Note: the PDK is modified. The flow below ran on IHP SG13G2 with a modified .lib file, in which the cells' delays, pin capacitances and power were randomly rescaled. The results are therefore not those of the original IHP SG13G2. The other PDK files (.lef, .gds, wire RC) are unchanged.

$ cat config.mk
export PLATFORM = ihp-sg13g2
export DESIGN_NAME = vx_execute_serializer
export DESIGN_NICKNAME = d
export VERILOG_FILES = /design/src/rtl/VX_gpu_pkg.sv /design/src/rtl/vx_lane_slice_finder.sv /design/src/rtl/vx_execute_serializer.sv
export SDC_FILE = /design/constraint.sdc
export NUM_CORES = 1
export LEC_CHECK = 0
export BUFFER_PORTS_ARGS = -buffer_cell sg13g2_buf_2
export CORE_AREA = 22 22 440 443
export CTS_BUF_LIST = sg13g2_buf_4 sg13g2_buf_8
export DETAILED_ROUTE_END_ITERATION = 8
export DIE_AREA = 0 0 462 465
export GPL_TIMING_DRIVEN = 0
export LIB_FILES = /design/modified/sg13g2_stdcell_typ_1p20V_25C.lib
export PLACE_DENSITY = 0.72
export SLEW_MARGIN = 25
export SYNTH_ARGS = -nofsm -noshare
export SYNTH_HDL_FRONTEND = slang
export SYNTH_SLANG_ARGS = --single-unit
$ cat constraint.sdc
create_clock -name clk -period 2.25 [get_ports clk]
set_clock_uncertainty 0.1 [all_clocks]
set_input_delay 0.1125 -clock clk [delete_from_list [all_inputs] [get_ports clk]]
set_output_delay 0.1125 -clock clk [all_outputs]
set_load 0.02 [all_outputs]
$ cat src/rtl/VX_gpu_pkg.sv
// VX_gpu_pkg: execute header type and serializer helpers shared by dispatch-side blocks.
// Supplies fallback NUM_THREADS/XLEN/LOG2UP macros when the build does not define them.
`ifndef NUM_THREADS
`define NUM_THREADS 8
`endif
`ifndef XLEN
`define XLEN 32
`endif
`ifndef LOG2UP
`define LOG2UP(x) (((x) > 1) ? $clog2(x) : 1)
`endif

package VX_gpu_pkg;

    localparam int UUID_BITS    = 16;
    localparam int NW_BITS      = 2;
    localparam int OP_TYPE_BITS = 4;
    localparam int OP_ARGS_BITS = 16;
    localparam int NR_BITS      = 5;
    localparam int NT_BITS      = `LOG2UP(`NUM_THREADS);
    localparam int INFL_BITS    = 4;

    typedef struct packed {
        logic [UUID_BITS-1:0]    uuid;
        logic [NW_BITS-1:0]      wid;
        logic [`XLEN-1:0]        PC;
        logic [OP_TYPE_BITS-1:0] op_type;
        logic [OP_ARGS_BITS-1:0] op_args;
        logic                    wb;
        logic [NR_BITS-1:0]      rd;
        logic [NT_BITS-1:0]      tid;
        logic [INFL_BITS-1:0]    infl_id;
    } exe_hdr_t;

    function automatic int exe_num_packets(input int threads, input int lanes);
        return threads / lanes;
    endfunction

endpackage

$ cat src/rtl/vx_lane_slice_finder.sv
// vx_lane_slice_finder: lowest non-empty tmask slice at or above lo, plus whether any
// non-empty slice lies beyond it.
module vx_lane_slice_finder #(
    parameter int NUM_THREADS_IN = 8,
    parameter int NUM_LANES      = 4,
    parameter int PID_WIDTH      = 1
) (
    input  logic [NUM_THREADS_IN-1:0] tmask,
    input  logic [PID_WIDTH:0]        lo,
    output logic [PID_WIDTH-1:0]      next_pid,
    output logic                      has_next,
    output logic                      has_after
);

    localparam int NP = NUM_THREADS_IN / NUM_LANES;

    logic [NP-1:0] slice_nz, above;

    always_comb begin
        slice_nz  = '0;
        above     = '0;
        next_pid  = '0;
        has_next  = 1'b0;
        has_after = 1'b0;
        for (int i = 0; i < NP; i++) begin
            slice_nz[i] = |tmask[i*NUM_LANES +: NUM_LANES];
            above[i]    = slice_nz[i] && (i >= int'(lo));
        end
        for (int i = NP - 1; i >= 0; i--) begin
            if (above[i]) begin
                next_pid = PID_WIDTH'(i);
                has_next = 1'b1;
            end
        end
        for (int i = 0; i < NP; i++)
            if (above[i] && i > int'(next_pid)) has_after = 1'b1;
    end

endmodule

$ cat src/rtl/vx_execute_serializer.sv
// vx_execute_serializer: splits a full-warp execute packet into NUM_LANES-wide beats tagged pid/sop/eop.
// Define EXE_SERIALIZER_SKIP_EMPTY_EN to drop beats whose tmask slice is all-zero.
`ifndef NUM_THREADS
`define NUM_THREADS 8
`endif
`ifndef XLEN
`define XLEN 32
`endif
`ifndef LOG2UP
`define LOG2UP(x) (((x) > 1) ? $clog2(x) : 1)
`endif

module vx_execute_serializer import VX_gpu_pkg::*; #(
    parameter int NUM_THREADS_IN = `NUM_THREADS,
    parameter int NUM_LANES      = 4,
    parameter int PID_WIDTH      = `LOG2UP(NUM_THREADS_IN / NUM_LANES)
) (
    input  logic                              clk,
    input  logic                              reset_n,
    input  logic                              in_valid,
    input  exe_hdr_t                          in_hdr,
    input  logic [NUM_THREADS_IN-1:0]         in_tmask,
    input  logic [NUM_THREADS_IN*`XLEN-1:0]   in_rs1,
    input  logic [NUM_THREADS_IN*`XLEN-1:0]   in_rs2,
    input  logic [NUM_THREADS_IN*`XLEN-1:0]   in_rs3,
    output logic                              in_ready,
    output logic                              out_valid,
    output exe_hdr_t                          out_hdr,
    output logic [NUM_LANES-1:0]              out_tmask,
    output logic [NUM_LANES*`XLEN-1:0]        out_rs1,
    output logic [NUM_LANES*`XLEN-1:0]        out_rs2,
    output logic [NUM_LANES*`XLEN-1:0]        out_rs3,
    output logic [PID_WIDTH-1:0]              out_pid,
    output logic                              out_sop,
    output logic                              out_eop,
    input  logic                              out_ready
);

    localparam int NUM_PACKETS = exe_num_packets(NUM_THREADS_IN, NUM_LANES);
    localparam int BW          = NUM_LANES * `XLEN;

    if (NUM_THREADS_IN % NUM_LANES != 0) begin : g_bad_lanes
        $error("vx_execute_serializer: NUM_LANES must divide NUM_THREADS_IN");
    end

    typedef enum logic {IDLE, SEND} state_t;

    state_t                      state, state_n;
    exe_hdr_t                    hdr_q;
    logic [NUM_THREADS_IN-1:0]   tmask_q;
    logic [NUM_THREADS_IN*`XLEN-1:0] rs1_q, rs2_q, rs3_q;
    logic [PID_WIDTH-1:0]        pid_q, first_pid, next_pid;
    logic                        sop_q, eop_q, first_eop, next_eop, load, fire;

    assign out_valid = (state == SEND);
    assign fire      = out_valid && out_ready;
    assign in_ready  = reset_n && (!out_valid || (out_ready && eop_q));
    assign load      = in_valid && in_ready;

`ifdef EXE_SERIALIZER_SKIP_EMPTY_EN
    logic [PID_WIDTH-1:0] f_pid, n_pid;
    logic                 f_has, f_after, n_has, n_after;
    logic [PID_WIDTH:0]   next_lo;

    assign next_lo = (PID_WIDTH+1)'(pid_q) + (PID_WIDTH+1)'(1);

    vx_lane_slice_finder #(
        .NUM_THREADS_IN (NUM_THREADS_IN),
        .NUM_LANES      (NUM_LANES),
        .PID_WIDTH      (PID_WIDTH)
    ) u_first (
        .tmask     (in_tmask),
        .lo        ('0),
        .next_pid  (f_pid),
        .has_next  (f_has),
        .has_after (f_after)
    );

    vx_lane_slice_finder #(
        .NUM_THREADS_IN (NUM_THREADS_IN),
        .NUM_LANES      (NUM_LANES),
        .PID_WIDTH      (PID_WIDTH)
    ) u_next (
        .tmask     (tmask_q),
        .lo        (next_lo),
        .next_pid  (n_pid),
        .has_next  (n_has),
        .has_after (n_after)
    );

    // An all-zero mask still emits one beat at pid 0 so infl_id gets committed.
    assign first_pid = f_has ? f_pid : '0;
    assign first_eop = !f_after;
    assign next_pid  = n_has ? n_pid : pid_q;
    assign next_eop  = !n_after;
`else
    assign first_pid = '0;
    assign first_eop = (NUM_PACKETS == 1);
    assign next_pid  = pid_q + 1'b1;
    assign next_eop  = (int'(pid_q) + 2 == NUM_PACKETS);
`endif

    always_comb begin
        state_n = state;
        if (load)
            state_n = SEND;
        else if (fire && eop_q)
            state_n = IDLE;
    end

    always_ff @(posedge clk or negedge reset_n) begin
        if (!reset_n)
            state <= IDLE;
        else
            state <= state_n;
    end

    always_ff @(posedge clk or negedge reset_n) begin
        if (!reset_n) begin
            hdr_q   <= '0;
            tmask_q <= '0;
            rs1_q   <= '0;
            rs2_q   <= '0;
            rs3_q   <= '0;
            pid_q   <= '0;
            sop_q   <= 1'b0;
            eop_q   <= 1'b0;
        end else if (load) begin
            hdr_q   <= in_hdr;
            tmask_q <= in_tmask;
            rs1_q   <= in_rs1;
            rs2_q   <= in_rs2;
            rs3_q   <= in_rs3;
            pid_q   <= first_pid;
            sop_q   <= 1'b1;
            eop_q   <= first_eop;
        end else if (fire) begin
            pid_q   <= eop_q ? '0 : next_pid;
            sop_q   <= 1'b0;
            eop_q   <= eop_q ? 1'b0 : next_eop;
        end
    end

    assign out_hdr   = hdr_q;
    assign out_pid   = pid_q;
    assign out_sop   = sop_q;
    assign out_eop   = eop_q;
    assign out_tmask = tmask_q[int'(pid_q)*NUM_LANES +: NUM_LANES];
    assign out_rs1   = rs1_q[int'(pid_q)*BW +: BW];
    assign out_rs2   = rs2_q[int'(pid_q)*BW +: BW];
    assign out_rs3   = rs3_q[int'(pid_q)*BW +: BW];

endmodule

$ cat ihp-sg13g2_excerpts/config.mk
# From ihp-sg13g2/config.mk (excerpt)
# A value set with ?= is a default, which the design's own settings replace.
export DONT_USE_CELLS += \
sg13g2_lgcp_1 \
sg13g2_sighold \
sg13g2_slgcp_1 \
sg13g2_dfrbp_2
export CORE_MARGIN ?= 17.5
export PLACE_DENSITY ?= 0.65
export MIN_ROUTING_LAYER    ?= Metal2
export MAX_ROUTING_LAYER    ?= Metal5
$ cat ihp-sg13g2_excerpts/tech.lef
# From ihp-sg13g2/lef/sg13g2_tech.lef (excerpt)
LAYER Metal1
  TYPE ROUTING ;
  DIRECTION HORIZONTAL ;
  PITCH 0.42 ;
  WIDTH 0.16 ;
END Metal1
LAYER Metal2
  TYPE ROUTING ;
  DIRECTION VERTICAL ;
  PITCH 0.48 ;
  WIDTH 0.20 ;
END Metal2
LAYER Metal3
  TYPE ROUTING ;
  DIRECTION HORIZONTAL ;
  PITCH 0.42 ;
  WIDTH 0.20 ;
END Metal3
LAYER Metal4
  TYPE ROUTING ;
  DIRECTION VERTICAL ;
  PITCH 0.48 ;
  WIDTH 0.20 ;
END Metal4
LAYER Metal5
  TYPE ROUTING ;
  DIRECTION HORIZONTAL ;
  PITCH 0.42 ;
  WIDTH 0.20 ;
END Metal5
# From ihp-sg13g2/lef/sg13g2_stdcell.lef (excerpt)
SITE CoreSite
  CLASS CORE ;
  SIZE 0.48 BY 3.78 ;
END CoreSite
$ cat ihp-sg13g2_excerpts/setRC.tcl
# From ihp-sg13g2/setRC.tcl (excerpt)
# kohm/um and pF/um, for estimates until the routed wires are extracted.
set_layer_rc -layer Metal2 -resistance 2.53519E-03 -capacitance 1.69121E-04
set_layer_rc -layer Metal3 -resistance 1.54329E-03 -capacitance 1.82832E-04
set_layer_rc -layer Metal4 -resistance 6.31424E-04 -capacitance 1.66454E-04
set_layer_rc -layer Metal5 -resistance 6.84051E-04 -capacitance 8.57431E-05
set_wire_rc -signal -resistance 2.07259E-03 -capacitance 1.73072E-04
set_wire_rc -clock -resistance 2.48603E-03 -capacitance 1.44812E-04
$ cat ihp-sg13g2_excerpts/modified/cells.lib
/* Modified .lib (not the original IHP SG13G2 values) */
/* Excerpt of the modified library that the flow read. Cells: for some kinds of gate, the type with
   the most total area after synthesis of the first run. Some cells of the worst setup path after
   layout of the first run are included. Delay tables are given for some arcs of that path, cut to
   the rows and columns near its slews and loads. Of an arc's conditions, only those that set its
   delay on the path are kept. Further tables are examples, with their first few index points only.
   Everything else is left out. */
/* /design/modified/sg13g2_stdcell_typ_1p20V_25C.lib (modified) */
library (sg13g2_stdcell_typ_1p20V_25C) {
  delay_model : table_lookup;
  capacitive_load_unit (1,pf);
  leakage_power_unit : "1pW";
  time_unit : "1ns";
  voltage_unit : "1V";
  nom_voltage : 1.2;
  power_lut_template (POWER_7x7ds1) {
    variable_1 : input_transition_time;
    variable_2 : total_output_net_capacitance;
  }
  lu_table_template (TIMING_DELAY_7x7ds1) {
    variable_1 : input_net_transition;
    variable_2 : total_output_net_capacitance;
  }
  power_lut_template (passive_POWER_7x1ds1) {
    variable_1 : input_transition_time;
  }
  cell (sg13g2_a21oi_2) {
    area : 14.5152;
    cell_leakage_power : 100.736;
    pin (Y) {
      direction : "output";
      function : "!((A1*A2)+B1)";
      max_capacitance : 0.6;
      timing () {
        related_pin : "A1";
        timing_sense : negative_unate;
        timing_type : combinational;
        cell_rise (TIMING_DELAY_7x7ds1) {
          index_1 ("0.0186, 0.0966");
          index_2 ("0.001, 0.0468");
          values ( \
            "0.0674489, 0.282062", \
            "0.106331, 0.333211" \
          );
        }
      }
    }
    pin (A1) {
      direction : "input";
      capacitance : 0.00569678;
    }
    pin (A2) {
      direction : "input";
      capacitance : 0.00595867;
    }
    pin (B1) {
      direction : "input";
      capacitance : 0.00552731;
    }
  }
  cell (sg13g2_and2_1) {
    area : 9.072;
    cell_leakage_power : 129.353;
    pin (X) {
      direction : "output";
      function : "(A*B)";
      max_capacitance : 0.3;
      timing () {
        related_pin : "A";
        timing_sense : positive_unate;
        timing_type : combinational;
        cell_rise (TIMING_DELAY_7x7ds1) {
          index_1 ("0.0186, 0.0966, 0.174");
          index_2 ("0.001, 0.0234");
          values ( \
            "0.0729272, 0.14859", \
            "0.108336, 0.18507", \
            "0.131572, 0.209215" \
          );
        }
      }
    }
    pin (A) {
      direction : "input";
      capacitance : 0.00211032;
    }
    pin (B) {
      direction : "input";
      capacitance : 0.00210498;
    }
  }
  cell (sg13g2_buf_1) {
    area : 7.2576;
    pin (X) {
      direction : "output";
      function : "A";
      max_capacitance : 0.3;
      timing () {
        related_pin : "A";
        timing_sense : positive_unate;
        timing_type : combinational;
        cell_rise (TIMING_DELAY_7x7ds1) {
          index_1 ("0.0186, 0.0966");
          index_2 ("0.001, 0.0234, 0.039");
          values ( \
            "0.0760424, 0.176432, 0.243103", \
            "0.126951, 0.228319, 0.295099" \
          );
        }
      }
    }
    pin (A) {
      direction : "input";
      capacitance : 0.00221812;
    }
  }
  cell (sg13g2_buf_16) {
    area : 45.36;
    cell_leakage_power : 595.718;
    pin (X) {
      direction : "output";
      function : "A";
      max_capacitance : 4.8;
      timing () {
        related_pin : "A";
        timing_sense : positive_unate;
        timing_type : combinational;
        cell_rise (TIMING_DELAY_7x7ds1) {
          index_1 ("0.0186, 0.0966");
          index_2 ("0.001, 0.3744");
          values ( \
            "0.0856335, 0.198811", \
            "0.143223, 0.258227" \
          );
        }
      }
      internal_power () {
        related_pin : "A";
        rise_power (POWER_7x7ds1) {
          index_1 ("0.0186, 0.0966");
          index_2 ("0.001, 0.3744");
          values ( \
            "0.0695851, 0.0774367", \
            "0.0684909, 0.0739406" \
          );
        }
      }
    }
    pin (A) {
      direction : "input";
      capacitance : 0.0167089;
    }
  }
  cell (sg13g2_buf_4) {
    area : 14.5152;
    pin (X) {
      direction : "output";
      function : "A";
      max_capacitance : 1.2;
      timing () {
        related_pin : "A";
        timing_sense : positive_unate;
        timing_type : combinational;
        cell_fall (TIMING_DELAY_7x7ds1) {
          index_1 ("0.0186, 0.0966, 0.174");
          index_2 ("0.001, 0.0936, 0.156");
          values ( \
            "0.0955402, 0.193768, 0.24795", \
            "0.152763, 0.252534, 0.306956", \
            "0.190523, 0.293486, 0.347859" \
          );
        }
      }
    }
    pin (A) {
      direction : "input";
      capacitance : 0.00362811;
    }
  }
  cell (sg13g2_buf_8) {
    area : 23.5872;
    pin (X) {
      direction : "output";
      function : "A";
      max_capacitance : 2.4;
      timing () {
        related_pin : "A";
        timing_sense : positive_unate;
        timing_type : combinational;
        cell_rise (TIMING_DELAY_7x7ds1) {
          index_1 ("0.0186, 0.0966, 0.174, 0.3294");
          index_2 ("0.001, 0.1872, 0.312");
          values ( \
            "0.0854817, 0.196928, 0.264044", \
            "0.143328, 0.256573, 0.323462", \
            "0.180962, 0.297212, 0.363956", \
            "0.235381, 0.358459, 0.424664" \
          );
        }
      }
    }
    pin (A) {
      direction : "input";
      capacitance : 0.00839446;
    }
  }
  cell (sg13g2_dfrbpq_1) {
    area : 48.9888;
    cell_leakage_power : 250.153;
    pin (Q) {
      direction : "output";
      function : "IQ";
      max_capacitance : 0.3;
    }
    pin (CLK) {
      direction : "input";
      capacitance : 0.00196647;
      internal_power () {
        rise_power (passive_POWER_7x1ds1) {
          index_1 ("0.0186, 0.0966");
          values ( \
            "0.0106049, 0.0102341" \
          );
        }
      }
    }
    pin (D) {
      direction : "input";
      capacitance : 0.00100793;
    }
    pin (RESET_B) {
      direction : "input";
      capacitance : 0.00361153;
    }
    ff (IQ,IQN) {
      clear : "RESET_B'";
      clocked_on : "CLK";
      next_state : "D";
    }
  }
  cell (sg13g2_dfrbpq_2) {
    area : 50.8032;
    pin (Q) {
      direction : "output";
      function : "IQ";
      max_capacitance : 0.6;
      timing () {
        related_pin : "CLK";
        timing_sense : non_unate;
        timing_type : rising_edge;
        cell_rise (TIMING_DELAY_7x7ds1) {
          index_1 ("0.0186, 0.0966, 0.174");
          index_2 ("0.001, 0.0468, 0.078");
          values ( \
            "0.247869, 0.354083, 0.41855", \
            "0.303441, 0.409642, 0.47406", \
            "0.341458, 0.447635, 0.511993" \
          );
        }
      }
    }
    pin (CLK) {
      direction : "input";
      capacitance : 0.00197313;
    }
    pin (D) {
      direction : "input";
      capacitance : 0.00101053;
    }
    pin (RESET_B) {
      direction : "input";
      capacitance : 0.00364281;
    }
    ff (IQ,IQN) {
      clear : "RESET_B'";
      clocked_on : "CLK";
      next_state : "D";
    }
  }
  cell (sg13g2_mux2_1) {
    area : 18.144;
    cell_leakage_power : 105.926;
    pin (X) {
      direction : "output";
      function : "(!S*A0)+(S*A1)";
      max_capacitance : 0.3;
      timing () {
        related_pin : "S";
        timing_sense : negative_unate;
        timing_type : combinational;
        when : "(A0 * !A1)";
        cell_fall (TIMING_DELAY_7x7ds1) {
          index_1 ("0.0186, 0.0966");
          index_2 ("0.001, 0.0234");
          values ( \
            "0.139993, 0.206731", \
            "0.173712, 0.240377" \
          );
        }
      }
      internal_power () {
        related_pin : "S";
        rise_power (POWER_7x7ds1) {
          index_1 ("0.0186, 0.0966");
          index_2 ("0.001, 0.0234");
          values ( \
            "0.00943984, 0.00983566", \
            "0.00934485, 0.0097206" \
          );
        }
      }
    }
    pin (A0) {
      direction : "input";
      capacitance : 0.00264152;
    }
    pin (A1) {
      direction : "input";
      capacitance : 0.00274038;
    }
    pin (S) {
      direction : "input";
      capacitance : 0.00479779;
    }
  }
  cell (sg13g2_nand2_1) {
    area : 7.2576;
    cell_leakage_power : 35.7481;
    pin (Y) {
      direction : "output";
      function : "!(A*B)";
      max_capacitance : 0.3;
      timing () {
        related_pin : "A";
        timing_sense : negative_unate;
        timing_type : combinational;
        cell_rise (TIMING_DELAY_7x7ds1) {
          index_1 ("0.0186, 0.0966");
          index_2 ("0.001, 0.0234, 0.039");
          values ( \
            "0.0311237, 0.118999, 0.178232", \
            "0.0598767, 0.177433, 0.238779" \
          );
        }
      }
    }
    pin (A) {
      direction : "input";
      capacitance : 0.00219331;
    }
    pin (B) {
      direction : "input";
      capacitance : 0.00226337;
    }
  }
  cell (sg13g2_nor2_1) {
    area : 7.2576;
    cell_leakage_power : 60.5342;
    pin (Y) {
      direction : "output";
      function : "!(A+B)";
      max_capacitance : 0.3;
      timing () {
        related_pin : "A";
        timing_sense : negative_unate;
        timing_type : combinational;
        cell_rise (TIMING_DELAY_7x7ds1) {
          index_1 ("0.0186, 0.0966");
          index_2 ("0.001, 0.0234, 0.039");
          values ( \
            "0.0704725, 0.290501, 0.441329", \
            "0.110226, 0.342787, 0.494123" \
          );
        }
      }
    }
    pin (A) {
      direction : "input";
      capacitance : 0.00279743;
    }
    pin (B) {
      direction : "input";
      capacitance : 0.00268554;
    }
  }
  cell (sg13g2_xor2_1) {
    area : 14.5152;
    cell_leakage_power : 133.068;
    pin (X) {
      direction : "output";
      function : "(A^B)";
      max_capacitance : 0.3;
      timing () {
        related_pin : "A";
        timing_sense : non_unate;
        timing_type : combinational;
        cell_rise (TIMING_DELAY_7x7ds1) {
          index_1 ("0.0186, 0.0966, 0.174");
          index_2 ("0.001, 0.0234, 0.039");
          values ( \
            "0.0675351, 0.219267, 0.323188", \
            "0.100441, 0.257332, 0.361591", \
            "0.120577, 0.289374, 0.394506" \
          );
        }
      }
    }
    pin (A) {
      direction : "input";
      capacitance : 0.00488348;
    }
    pin (B) {
      direction : "input";
      capacitance : 0.00436527;
    }
  }
}
# results with the modified .lib
---- Word level (Yosys, flattened, before mapping) ----
Cells that the tools add are included.
storage, ports and cells
  memory bits (read-only) ................. 0
  latch bits .............................. 0
  bits in writable memories ............... 0
  memories ................................ 0
  flip-flop bits (word level) ............. 863
  logic and storage cells ................. 43
cells by class
  add/sub/neg operators ................... 2
  reductions and logical operators ........ 9
  shift operators ......................... 4
  bitwise logic cells ..................... 0
  divide/modulo/power cells ............... 0
  multiply operators ...................... 0
  magnitude comparators ................... 0
  multiplexer cells ....................... 10
  equality and inequality tests ........... 1
operators by type and width
  cell                   count
  $shiftx A256 B9 Y128   3
  $mux W1                10
  $shiftx A8 B4 Y4       1
  $logic_and A1 B1 Y1    5
  $reduce_bool A2 Y1     2
  $add A1 B2 Y3 const B  1
  $eq A3 B2 Y1 const B   1
  $add A1 B1 Y1 const B  1
  $logic_not A1 Y1       1
  $logic_or A1 B1 Y1     1

---- Longest topological paths before layout ----
Gate-level depths: netlist of the first run.
  depth after elaboration ................. 5
  depth in mapped cells ................... 8
  depth with buffers taken out ............ 3

---- Worst setup path before layout of the first run ----
Ideal clock, no wire load.
  kind .................................... register to register
  from .................................... register, netlist name out_pid
  to ...................................... register hdr_q, in the netlist out_hdr[0]
  arrival time ............................ 1.530 ns
  setup slack ............................. 0.439 ns
  clock period less this slack ............ 1.811 ns
  setup time .............................. 0.181 ns
  cell stages (with the launch flop) ...... 9
  buffers on the path ..................... 5
  path through ............................ dfrbpq_1 > buf_8 > nand2_2 > a21oi_2 > buf_8 > buf_16 > buf_16 > buf_16 > mux2_1
RTL lines
  item                  line                          text
  to (signal assigned)  vx_execute_serializer.sv:129  hdr_q <= in_hdr;
  to (decl)             vx_execute_serializer.sv:49   exe_hdr_t hdr_q;

---- Final worst setup path of the first run ----
  from .................................... register pid_q, in the netlist out_pid
  to ...................................... output port out_rs3[18]
between the ends
  cells in the longest elaborated chain, start to end .. 1
ends and longest elaborated chain
  item                    line                          text
  from (decl)             vx_execute_serializer.sv:52   logic [PID_WIDTH-1:0] pid_q, first_pid, next_pid;
  from (signal assigned)  vx_execute_serializer.sv:134  pid_q <= first_pid;
  from (signal assigned)  vx_execute_serializer.sv:138  pid_q <= eop_q ? '0 : next_pid;
  $shiftx A256 B9 Y128    vx_execute_serializer.sv:151  assign out_rs3 = rs3_q[int'(pid_q)*BW +: BW];
  to (decl)               vx_execute_serializer.sv:32   output logic [NUM_LANES*`XLEN-1:0] out_rs3,
No other way between the ends.

---- Cells and area after synthesis of the first run, for the excerpt's cell types ----
instances and area
  library cell                  count  total area (um^2)
  dfrbpq_1                      862    42228.3
  mux2_1                        1247   22625.6
  buf_16                        81     3674.2
  buf_8                         12     283.0
  buf_4                         9      130.6
  nand2_1                       4      29.0
  buf_1                         3      21.8
  a21oi_2                       1      14.5
  xor2_1                        1      14.5
  and2_1                        1      9.1
  nor2_1                        1      7.3
  types not in the excerpt (3)  42     386.5
  all cells                     2264   69424.4

---- Slew, load and delay along the final worst setup path of the first run ----
Loads are pin plus wire capacitance. Wire resistance can move a delay away from a plain table lookup.
start of the path
  kind .................................... register to output
  clock arrival at the launching flip-flop .. 0.6771 ns
arc by arc
  library cell  timing arc  transitions   input wire delay (ns)  input transition (ns)  fanout  load (pF)  cell delay (ns)
  dfrbpq_2      CLK -> Q    rise -> rise  0.0000                 0.0500                 2       0.0214     0.3174
  buf_16        A -> X      rise -> rise  0.0003                 0.0821                 4       0.0690     0.1523
  buf_16        A -> X      rise -> rise  0.0052                 0.0504                 8       0.1101     0.1401
  buf_1         A -> X      rise -> rise  0.0011                 0.0623                 1       0.0140     0.1630
  buf_8         A -> X      rise -> rise  0.0002                 0.1005                 1       0.0142     0.1532
  buf_8         A -> X      rise -> rise  0.0002                 0.0374                 3       0.0315     0.1176
  buf_8         A -> X      rise -> rise  0.0004                 0.0444                 8       0.0691     0.1448
  mux2_1        S -> X      rise -> fall  0.0008                 0.0714                 1       0.0099     0.1892
  buf_4         A -> X      fall -> fall  0.0002                 0.0544                 1       0.0440     0.1666
end of the path
  arrival time ............................ 2.2321 ns
  required time ........................... 2.0375 ns
  setup slack ............................. -0.1946 ns

# results with the modified .lib
==> results of run 1 <==
[state kept, by name, indices dropped and copies added (netlist names)]
name       count
out_valid      1
tmask_q        8
out_sop        1
rs2_q        256
rs1_q        256
out_pid        1
out_hdr       83
rs3_q        256
[layout make-up]
cell class | instances | area (sq um)
antenna | 1 | 5.44
clock buffer | 131 | 3080
timing repair buffer | 2504 | 33000
clock inverter | 2 | 12.7
buffer | 145 | 5600
fill | 7443 | 68500
multi-input combinational | 1257 | 22800
sequential | 862 | 42200
[placed cells by master, fill, tap and decap left out, drive strengths merged]
cell type / synthesis / layout
mux2: 1247 / 1247
dlygate4sd3: 0 / 863
and2: 1 / 1
buf: 145 / 1917
nand2: 5 / 5
xor2: 1 / 1
antennanp: 0 / 1
nor2: 1 / 1
inv: 0 / 2
a21oi: 1 / 1
a21o: 1 / 1
dfrbpq: 862 / 862
[power by group through the flow]
stage	registers (mW)	clock network (mW)	logic, mW
4_1_cts	32.4	7.40	27.0
3_5_place_dp	32.6	0	23.5
3_3_place_gp	33.6	0	23.0
6_report	32.9	7.59	31.4
2_1_floorplan	32.0	0	13.6
5_1_grt	33.3	8.02	32.6
[cells by family after synthesis]
family	count (synthesis)	share of synthesized area (%)
simple gates	7	0.0810
buf+inv	145	6.44
compound gates	2	0.0392
mux	1247	32.6
xor+xnor	1	0.0209
flops	862	60.8
[metrics by stage]
step	hold slack (ns)	instances	util (%)	setup TNS (ns)
after floorplan	0.156	2264	-	0
after global placement	0.258	3602	46.5	-
after detailed placement	0.260	3881	47.7	-2424.67
after CTS	-0.491	4822	58.4	-79.98
after global routing	0.0103	4902	60.9	-121.77
final	0.0914	4902	60.9	-19.33
[synthesized netlist by cell type (all sizes together)]
master,number,area (sq um)
a21oi,1,14.5
mux2,1247,22600
nor2,1,7.26
buf,145,4470
nand2,5,39.9
a21o,1,12.7
and2,1,9.07
dfrbpq,862,42200
xor2,1,14.5
[final timing paths]
check,endpoint,cells after the start
max,out_rs3[18],8
min,rs1_q[130],2
max reg2reg,rs2_q[124],9
min reg2reg,rs3_q[251],1
max in group asynchronous,rs1_q[212],6
min in group clk,rs3_q[23],3
[critical path: stages (launching register included)]
cell and delay, ns:
dfrbpq_2 0.32, buf_16 0.15, buf_16 0.14, buf_1 0.16
buf_8 0.15, buf_8 0.12, buf_8 0.14, mux2_1 0.19
buf_4 0.17
[metal layers]
metal	GRT usage, %	vias to the layer above	share of wire [%]
Metal1	-	14151	-
Metal2	35.0	16586	51
Metal3	22.7	1487	42
Metal4	1.04	26	6.2
Metal5	0.0470	-	0.14
[timing repair]
item                       in CTS  in global routing
setup endpoints to repair    1372                738
hold buffers                  804                 59
hold endpoints to repair      862                 59
setup buffers                   6                 20
pin swaps                       0                  0
gates resized for setup       396                331
==> impl_metrics.sql, run 1 <==
INSERT INTO impl_metrics (metric_group, metric, value, unit) VALUES
('global_routing', 'first_pass_grt_wire_length', '332', 'mm'),
('timing', 'max_freq', '409', 'MHz'),
('worst_setup_path', 'worstSetupStartpoint', 'out_pid', ''),
('timing', 'pins_over_their_fanout_limit', '1', ''),
('power_and_ir_drop', 'p_comb_share', '43.7', '%'),
('die', 'die_width', '462', 'microns'),
('power_and_ir_drop', 'power_switching', '20.2', 'mW'),
('power_and_ir_drop', 'power.switching_fraction', '28.1', '%'),
('clock_tree', 'worst_case_clock_buffer_depth', '3', ''),
('placement', 'dpl.hpwl', '185', 'mm'),
('power_and_ir_drop', 'irDropWorstVdd', '17.2', 'mV'),
('die', 'tapcell.inserted', '0', ''),
('global_routing', 'antenna_found_initial', '4', ''),
('power_and_ir_drop', 'sequentialPowerShare', '45.7', '%'),
('timing', 'period_needed', '2.44', 'ns'),
('timing', 'hold_viol_final', '0', ''),
('global_routing', 'grt_max_degree', '17', ''),
('die', 'num_rows', '111', ''),
('worst_setup_path', 'worst_setup_path_start_kind', 'register', ''),
('cells_and_area', 'synth_to_final_area_change', '53.8', '%'),
('worst_setup_path', 'r2r_slack', '0.04', 'ns'),
('outcome', 'run_status', 'finished, violations left', ''),
('global_routing', 'via_count_of_the_first_global_routing_pass', '33144', ''),
('placement', 'placement.io_buffers', '1338', ''),
('cells_and_area', 'layout.cell_area.non_filler', '107000', 'sq um'),
('yosys', 'ys_ff_latch', '862', ''),
('yosys', 'seq_area_frac_synth', '60.8', '%'),
('clock_tree', 'worst_setup_hold_path_clk_slew', '0.06', 'ns'),
('placement', 'dpl-instance-area', '83600', 'sq um'),
('power_and_ir_drop', 'leakage', '2770', 'nW'),
('yosys', 'syn-num-nets', '3127', ''),
('power_and_ir_drop', 'report.power.total', '71.9', 'mW'),
('timing', 'finalWorstSetupSlack', '-0.195', 'ns'),
('cells_and_area', 'finish.net_count', '5759', ''),
('power_and_ir_drop', 'p_clk_share', '10.6', '%'),
('route', 'vias', '32250', ''),
('clock_tree', 'clock_sinks', '862', ''),
('timing', 'worstMarginPinSlew', '0.494', 'ns'),
('placement', 'gpl.final_weighted_congestion', '0.691', ''),
('clock_tree', 'cts_htree_levels', '4', ''),
('timing', 'setup_repair_after_global_routing_missed_its_margin', 'yes', ''),
('die', 'die_area', '215000', 'sq um'),
('clock_tree', 'clock_root_cell', 'buf_8', ''),
('yosys', 'synth.cell_area', '69400', 'sq um'),
('clock_tree', 'clk_latency', '0.68', 'ns'),
('route', 'drt_first_pass_iters', '5', ''),
('route', 'metal4WireLength', '16.0', 'mm'),
('worst_setup_path', 'critical_path.max_fanout', '8', ''),
('global_routing', 'global_route.usage.total', '14.4', '%'),
('route', 'route.detailed.vias_per_inst', '6.58', ''),
('worst_setup_path', 'cp.arrival', '2.23', 'ns'),
('route', 'detail_route.wl_per_cell', '52.9', 'microns'),
('clock_tree', 'clock_tree_from_tritoncts', 'done', ''),
('route', 'metal3_length', '110', 'mm'),
('route', 'drt_iter0_drc', '2682', ''),
('power_and_ir_drop', 'p_per_area', '673', 'nW/um^2'),
('die', 'top_level_ports', '1339', ''),
('power_and_ir_drop', 'internal_power', '51.7', 'mW'),
('route', 'total_routed_wirelength', '259', 'mm'),
('route', 'remaining_drc_errors', '0', ''),
('global_routing', 'globalRouteOverflowTotal', '0', ''),
('placement', 'post-place-ws', '-2.57', 'ns'),
('die', 'core-area', '175000', 'sq um'),
('timing', 'worst_slew_margin_rel', '80.3', '%'),
('yosys', 'synth_cell_types', '14', ''),
('route', 'detail_route.wirelength.metal2', '133', 'mm'),
('cells_and_area', 'layout_cell_share_with_drive_strength_beyond_1', '36.7', '%'),
('flow_run', 'max_cap_violations', '0', ''),
('yosys', 'postSynthCellCount', '2264', ''),
('outcome', 'violations', 'fanout limit, setup timing', ''),
('die', 'initial_core_utilization', '39.6', '%'),
('worst_setup_path', 'critPathRequiredTime', '2.04', 'ns'),
('timing', 'setup_viol_count_final', '329', ''),
('clock_tree', 'cts-buffers-inserted', '126', ''),
('timing', 'layout_worst_path_cycle_share', '109', '%'),
('route', 'antenna_left', '0', ''),
('yosys', 'syn_area_per_cell', '30.7', 'sq um'),
('worst_setup_path', 'critPathCaptureType', 'primary output', ''),
('yosys', 'yosysWarnings', '1', ''),
('worst_setup_path', 'critPathKind', 'register to primary output', ''),
('worst_setup_path', 'worst_r2r_startpoint', 'out_pid', ''),
('worst_hold_path', 'worst_hold_path_type', 'input port to asynchronous set/reset pin', ''),
('timing', 'drv_slew', '0', ''),
('die', 'die_y', '465', 'microns');
Note: power is estimated with default switching activity, not from simulation.
==> inputs of run 2 (changes only) <==
Settings changed: PLACE_DENSITY 0.72 to 0.66.
# results with the modified .lib
==> impl_metrics.sql, run 2 (synthesis gave the netlist of run 1 again) <==
INSERT INTO impl_metrics (metric_group, metric, value, unit) VALUES
('worst_setup_path', 'critical_path.max_fanout', '8', ''),
('outcome', 'violations', 'fanout limit, setup timing', ''),
('die', 'die_width', '462', 'microns'),
('power_and_ir_drop', 'irDropWorstVdd', '14.8', 'mV'),
('power_and_ir_drop', 'p_per_area', '679', 'nW/um^2'),
('outcome', 'run_status', 'finished, violations left', ''),
('route', 'antenna_left', '0', ''),
('worst_setup_path', 'worst_setup_path_start_kind', 'register', ''),
('cells_and_area', 'synth_to_final_area_change', '57.6', '%'),
('clock_tree', 'cts_htree_levels', '4', ''),
('global_routing', 'grt_max_degree', '17', ''),
('worst_setup_path', 'cp.arrival', '2.18', 'ns'),
('route', 'remaining_drc_errors', '0', ''),
('route', 'vias', '31639', ''),
('timing', 'pins_over_their_fanout_limit', '1', ''),
('cells_and_area', 'finish.net_count', '5756', ''),
('placement', 'dpl-instance-area', '83500', 'sq um'),
('flow_run', 'max_cap_violations', '0', ''),
('worst_setup_path', 'critPathRequiredTime', '2.04', 'ns'),
('power_and_ir_drop', 'report.power.total', '74.3', 'mW'),
('cells_and_area', 'final_cell_mix', 'mux2_1 (1,175), buf_2 (986), dlygate4sd3_1 (863)', ''),
('clock_tree', 'clock_tree_from_tritoncts', 'done', ''),
('worst_setup_path', 'critPathCaptureType', 'primary output', ''),
('clock_tree', 'worst_case_clock_buffer_depth', '3', ''),
('cells_and_area', 'largestRegisters', 'rs1_q (256), rs2_q (256), rs3_q (256)', ''),
('cells_and_area', 'layout.cell_area.non_filler', '109000', 'sq um'),
('worst_setup_path', 'regToRegEndpoint', 'rs1_q[37]', ''),
('worst_hold_path', 'worst_hold_path_type', 'input port to asynchronous set/reset pin', ''),
('clock_tree', 'clk_latency', '0.68', 'ns'),
('timing', 'period_needed', '2.40', 'ns'),
('route', 'route.detailed.vias_per_inst', '6.46', ''),
('global_routing', 'global_route.usage.total', '14.0', '%'),
('clock_tree', 'clock_root_cell', 'buf_8', ''),
('placement', 'post-place-ws', '-1.82', 'ns'),
('timing', 'setup_viol_count_final', '252', ''),
('route', 'detail_route.wl_per_cell', '51.8', 'microns'),
('timing', 'hold_viol_final', '0', ''),
('clock_tree', 'worst_setup_hold_path_clk_slew', '0.06', 'ns'),
('timing', 'finalWorstSetupSlack', '-0.145', 'ns'),
('die', 'initial_core_utilization', '39.6', '%'),
('cells_and_area', 'layout_cell_share_with_drive_strength_beyond_1', '37.4', '%'),
('die', 'tapcell.inserted', '0', ''),
('placement', 'dpl.hpwl', '183', 'mm'),
('die', 'die_area', '215000', 'sq um'),
('die', 'core-area', '175000', 'sq um'),
('worst_setup_path', 'r2r_slack', '0.07', 'ns'),
('global_routing', 'antenna_found_initial', '5', ''),
('timing', 'setup_repair_after_global_routing_missed_its_margin', 'yes', ''),
('cells_and_area', 'final_common_cell', 'mux2_1', ''),
('route', 'drt_iter0_drc', '2268', ''),
('global_routing', 'first_pass_grt_wire_length', '325', 'mm'),
('timing', 'drv_slew', '0', ''),
('placement', 'placement.io_buffers', '1338', ''),
('cells_and_area', 'antenna_cells', '0', ''),
('route', 'drt_first_pass_iters', '5', ''),
('clock_tree', 'cts-buffers-inserted', '126', ''),
('die', 'die_y', '465', 'microns'),
('clock_tree', 'clock_sinks', '862', ''),
('die', 'num_rows', '111', ''),
('die', 'top_level_ports', '1339', ''),
('worst_setup_path', 'critPathKind', 'register to primary output', ''),
('power_and_ir_drop', 'leakage', '2720', 'nW'),
('timing', 'worstMarginPinSlew', '0.467', 'ns'),
('global_routing', 'via_count_of_the_first_global_routing_pass', '33152', ''),
('route', 'total_routed_wirelength', '254', 'mm'),
('timing', 'hold_slack', '0.0997', 'ns'),
('worst_setup_path', 'r2r_cells', '8', ''),
('global_routing', 'globalRouteOverflowTotal', '0', ''),
('worst_setup_path', 'worst_r2r_startpoint', 'out_pid', ''),
('timing', 'worst_slew_margin_rel', '81.4', '%'),
('timing', 'layout_worst_path_cycle_share', '106', '%'),
('placement', 'gpl.final_weighted_congestion', '0.685', ''),
('timing', 'max_freq', '418', 'MHz');
run 2: cell types whose count changed in the layout (fill, tap and decap cells not counted), moves of 20 or more:
| cell | change |
|---|---|
| buf_4 | +41 |
| buf_16 | +37 |
| mux2_2 | +20 |
| buf_8 | +71 |
| buf_2 | -135 |
| mux2_1 | -20 |
run 2: worst max path at each step:
stage                       start            to  slack [ns]  depth (start not counted)
after floorplan           out_pid    out_hdr[0]        0.44                          8
after global placement    reset_n     rs1_q[46]      -12.60                          1
after detailed placement  reset_n    rs1_q[129]       -1.82                         13
after CTS                 out_pid  out_rs2[119]       -0.27                          8
after global routing      out_pid   out_rs1[30]       -0.38                          8
final                     out_pid   out_rs1[30]       -0.15                          8
run 2: power by group:
| group | internal (mW) | switching, mW | total (mW) |
|---|---|---|---|
| registers | 29.8 | 2.95 | 32.7 |
| logic | 20.3 | 13.7 | 34.0 |
| clock network | 3.99 | 3.56 | 7.55 |
run 2: cell type report:
class,instances,area [sq um]
plain buffers,144,5990
clock buffers,130,3060
clock inverters,4,25.4
fillers,7283,65800
multi-input cells,1257,22900
flip-flops and latches,862,42200
repair buffers,2502,35200
run 2: timing repair:
item	CTS	global route
resized for setup	506	457
setup endpoints to repair	1250	855
hold buffers	804	59
setup buffers	11	21
endpoints found under the hold margin	862	59
cloned	0	0
run 2: worst max-delay path: stages, from the launching register on:
cell      delay, ns
dfrbpq_2       0.32
buf_16         0.15
buf_16         0.12
buf_16         0.15
buf_16         0.15
buf_16         0.11
buf_16         0.12
mux2_1         0.21
buf_8          0.16
run 2: per-layer routing:
metal   GRT usage, %  wire [microns]  part of all wire (%)  vias to the layer above
Metal5        0.0485             435                  0.17                        -
Metal4         0.960           13900                   5.5                       32
Metal3          22.6          109000                    43                     1323
Metal1             -               -                     -                    14192
Metal2          33.6          130000                    51                    16092
run 2: stage by stage:
| stage | setup TNS (ns) | cells | utilization [%] |
|---|---|---|---|
| after floorplan | 0 | 2264 | - |
| after global placement | - | 3602 | 46.5 |
| after detailed placement | -1522.03 | 3872 | 47.7 |
| after CTS | -63.82 | 4820 | 59.1 |
| after global routing | -99.67 | 4899 | 62.4 |
| final | -13.09 | 4899 | 62.4 |
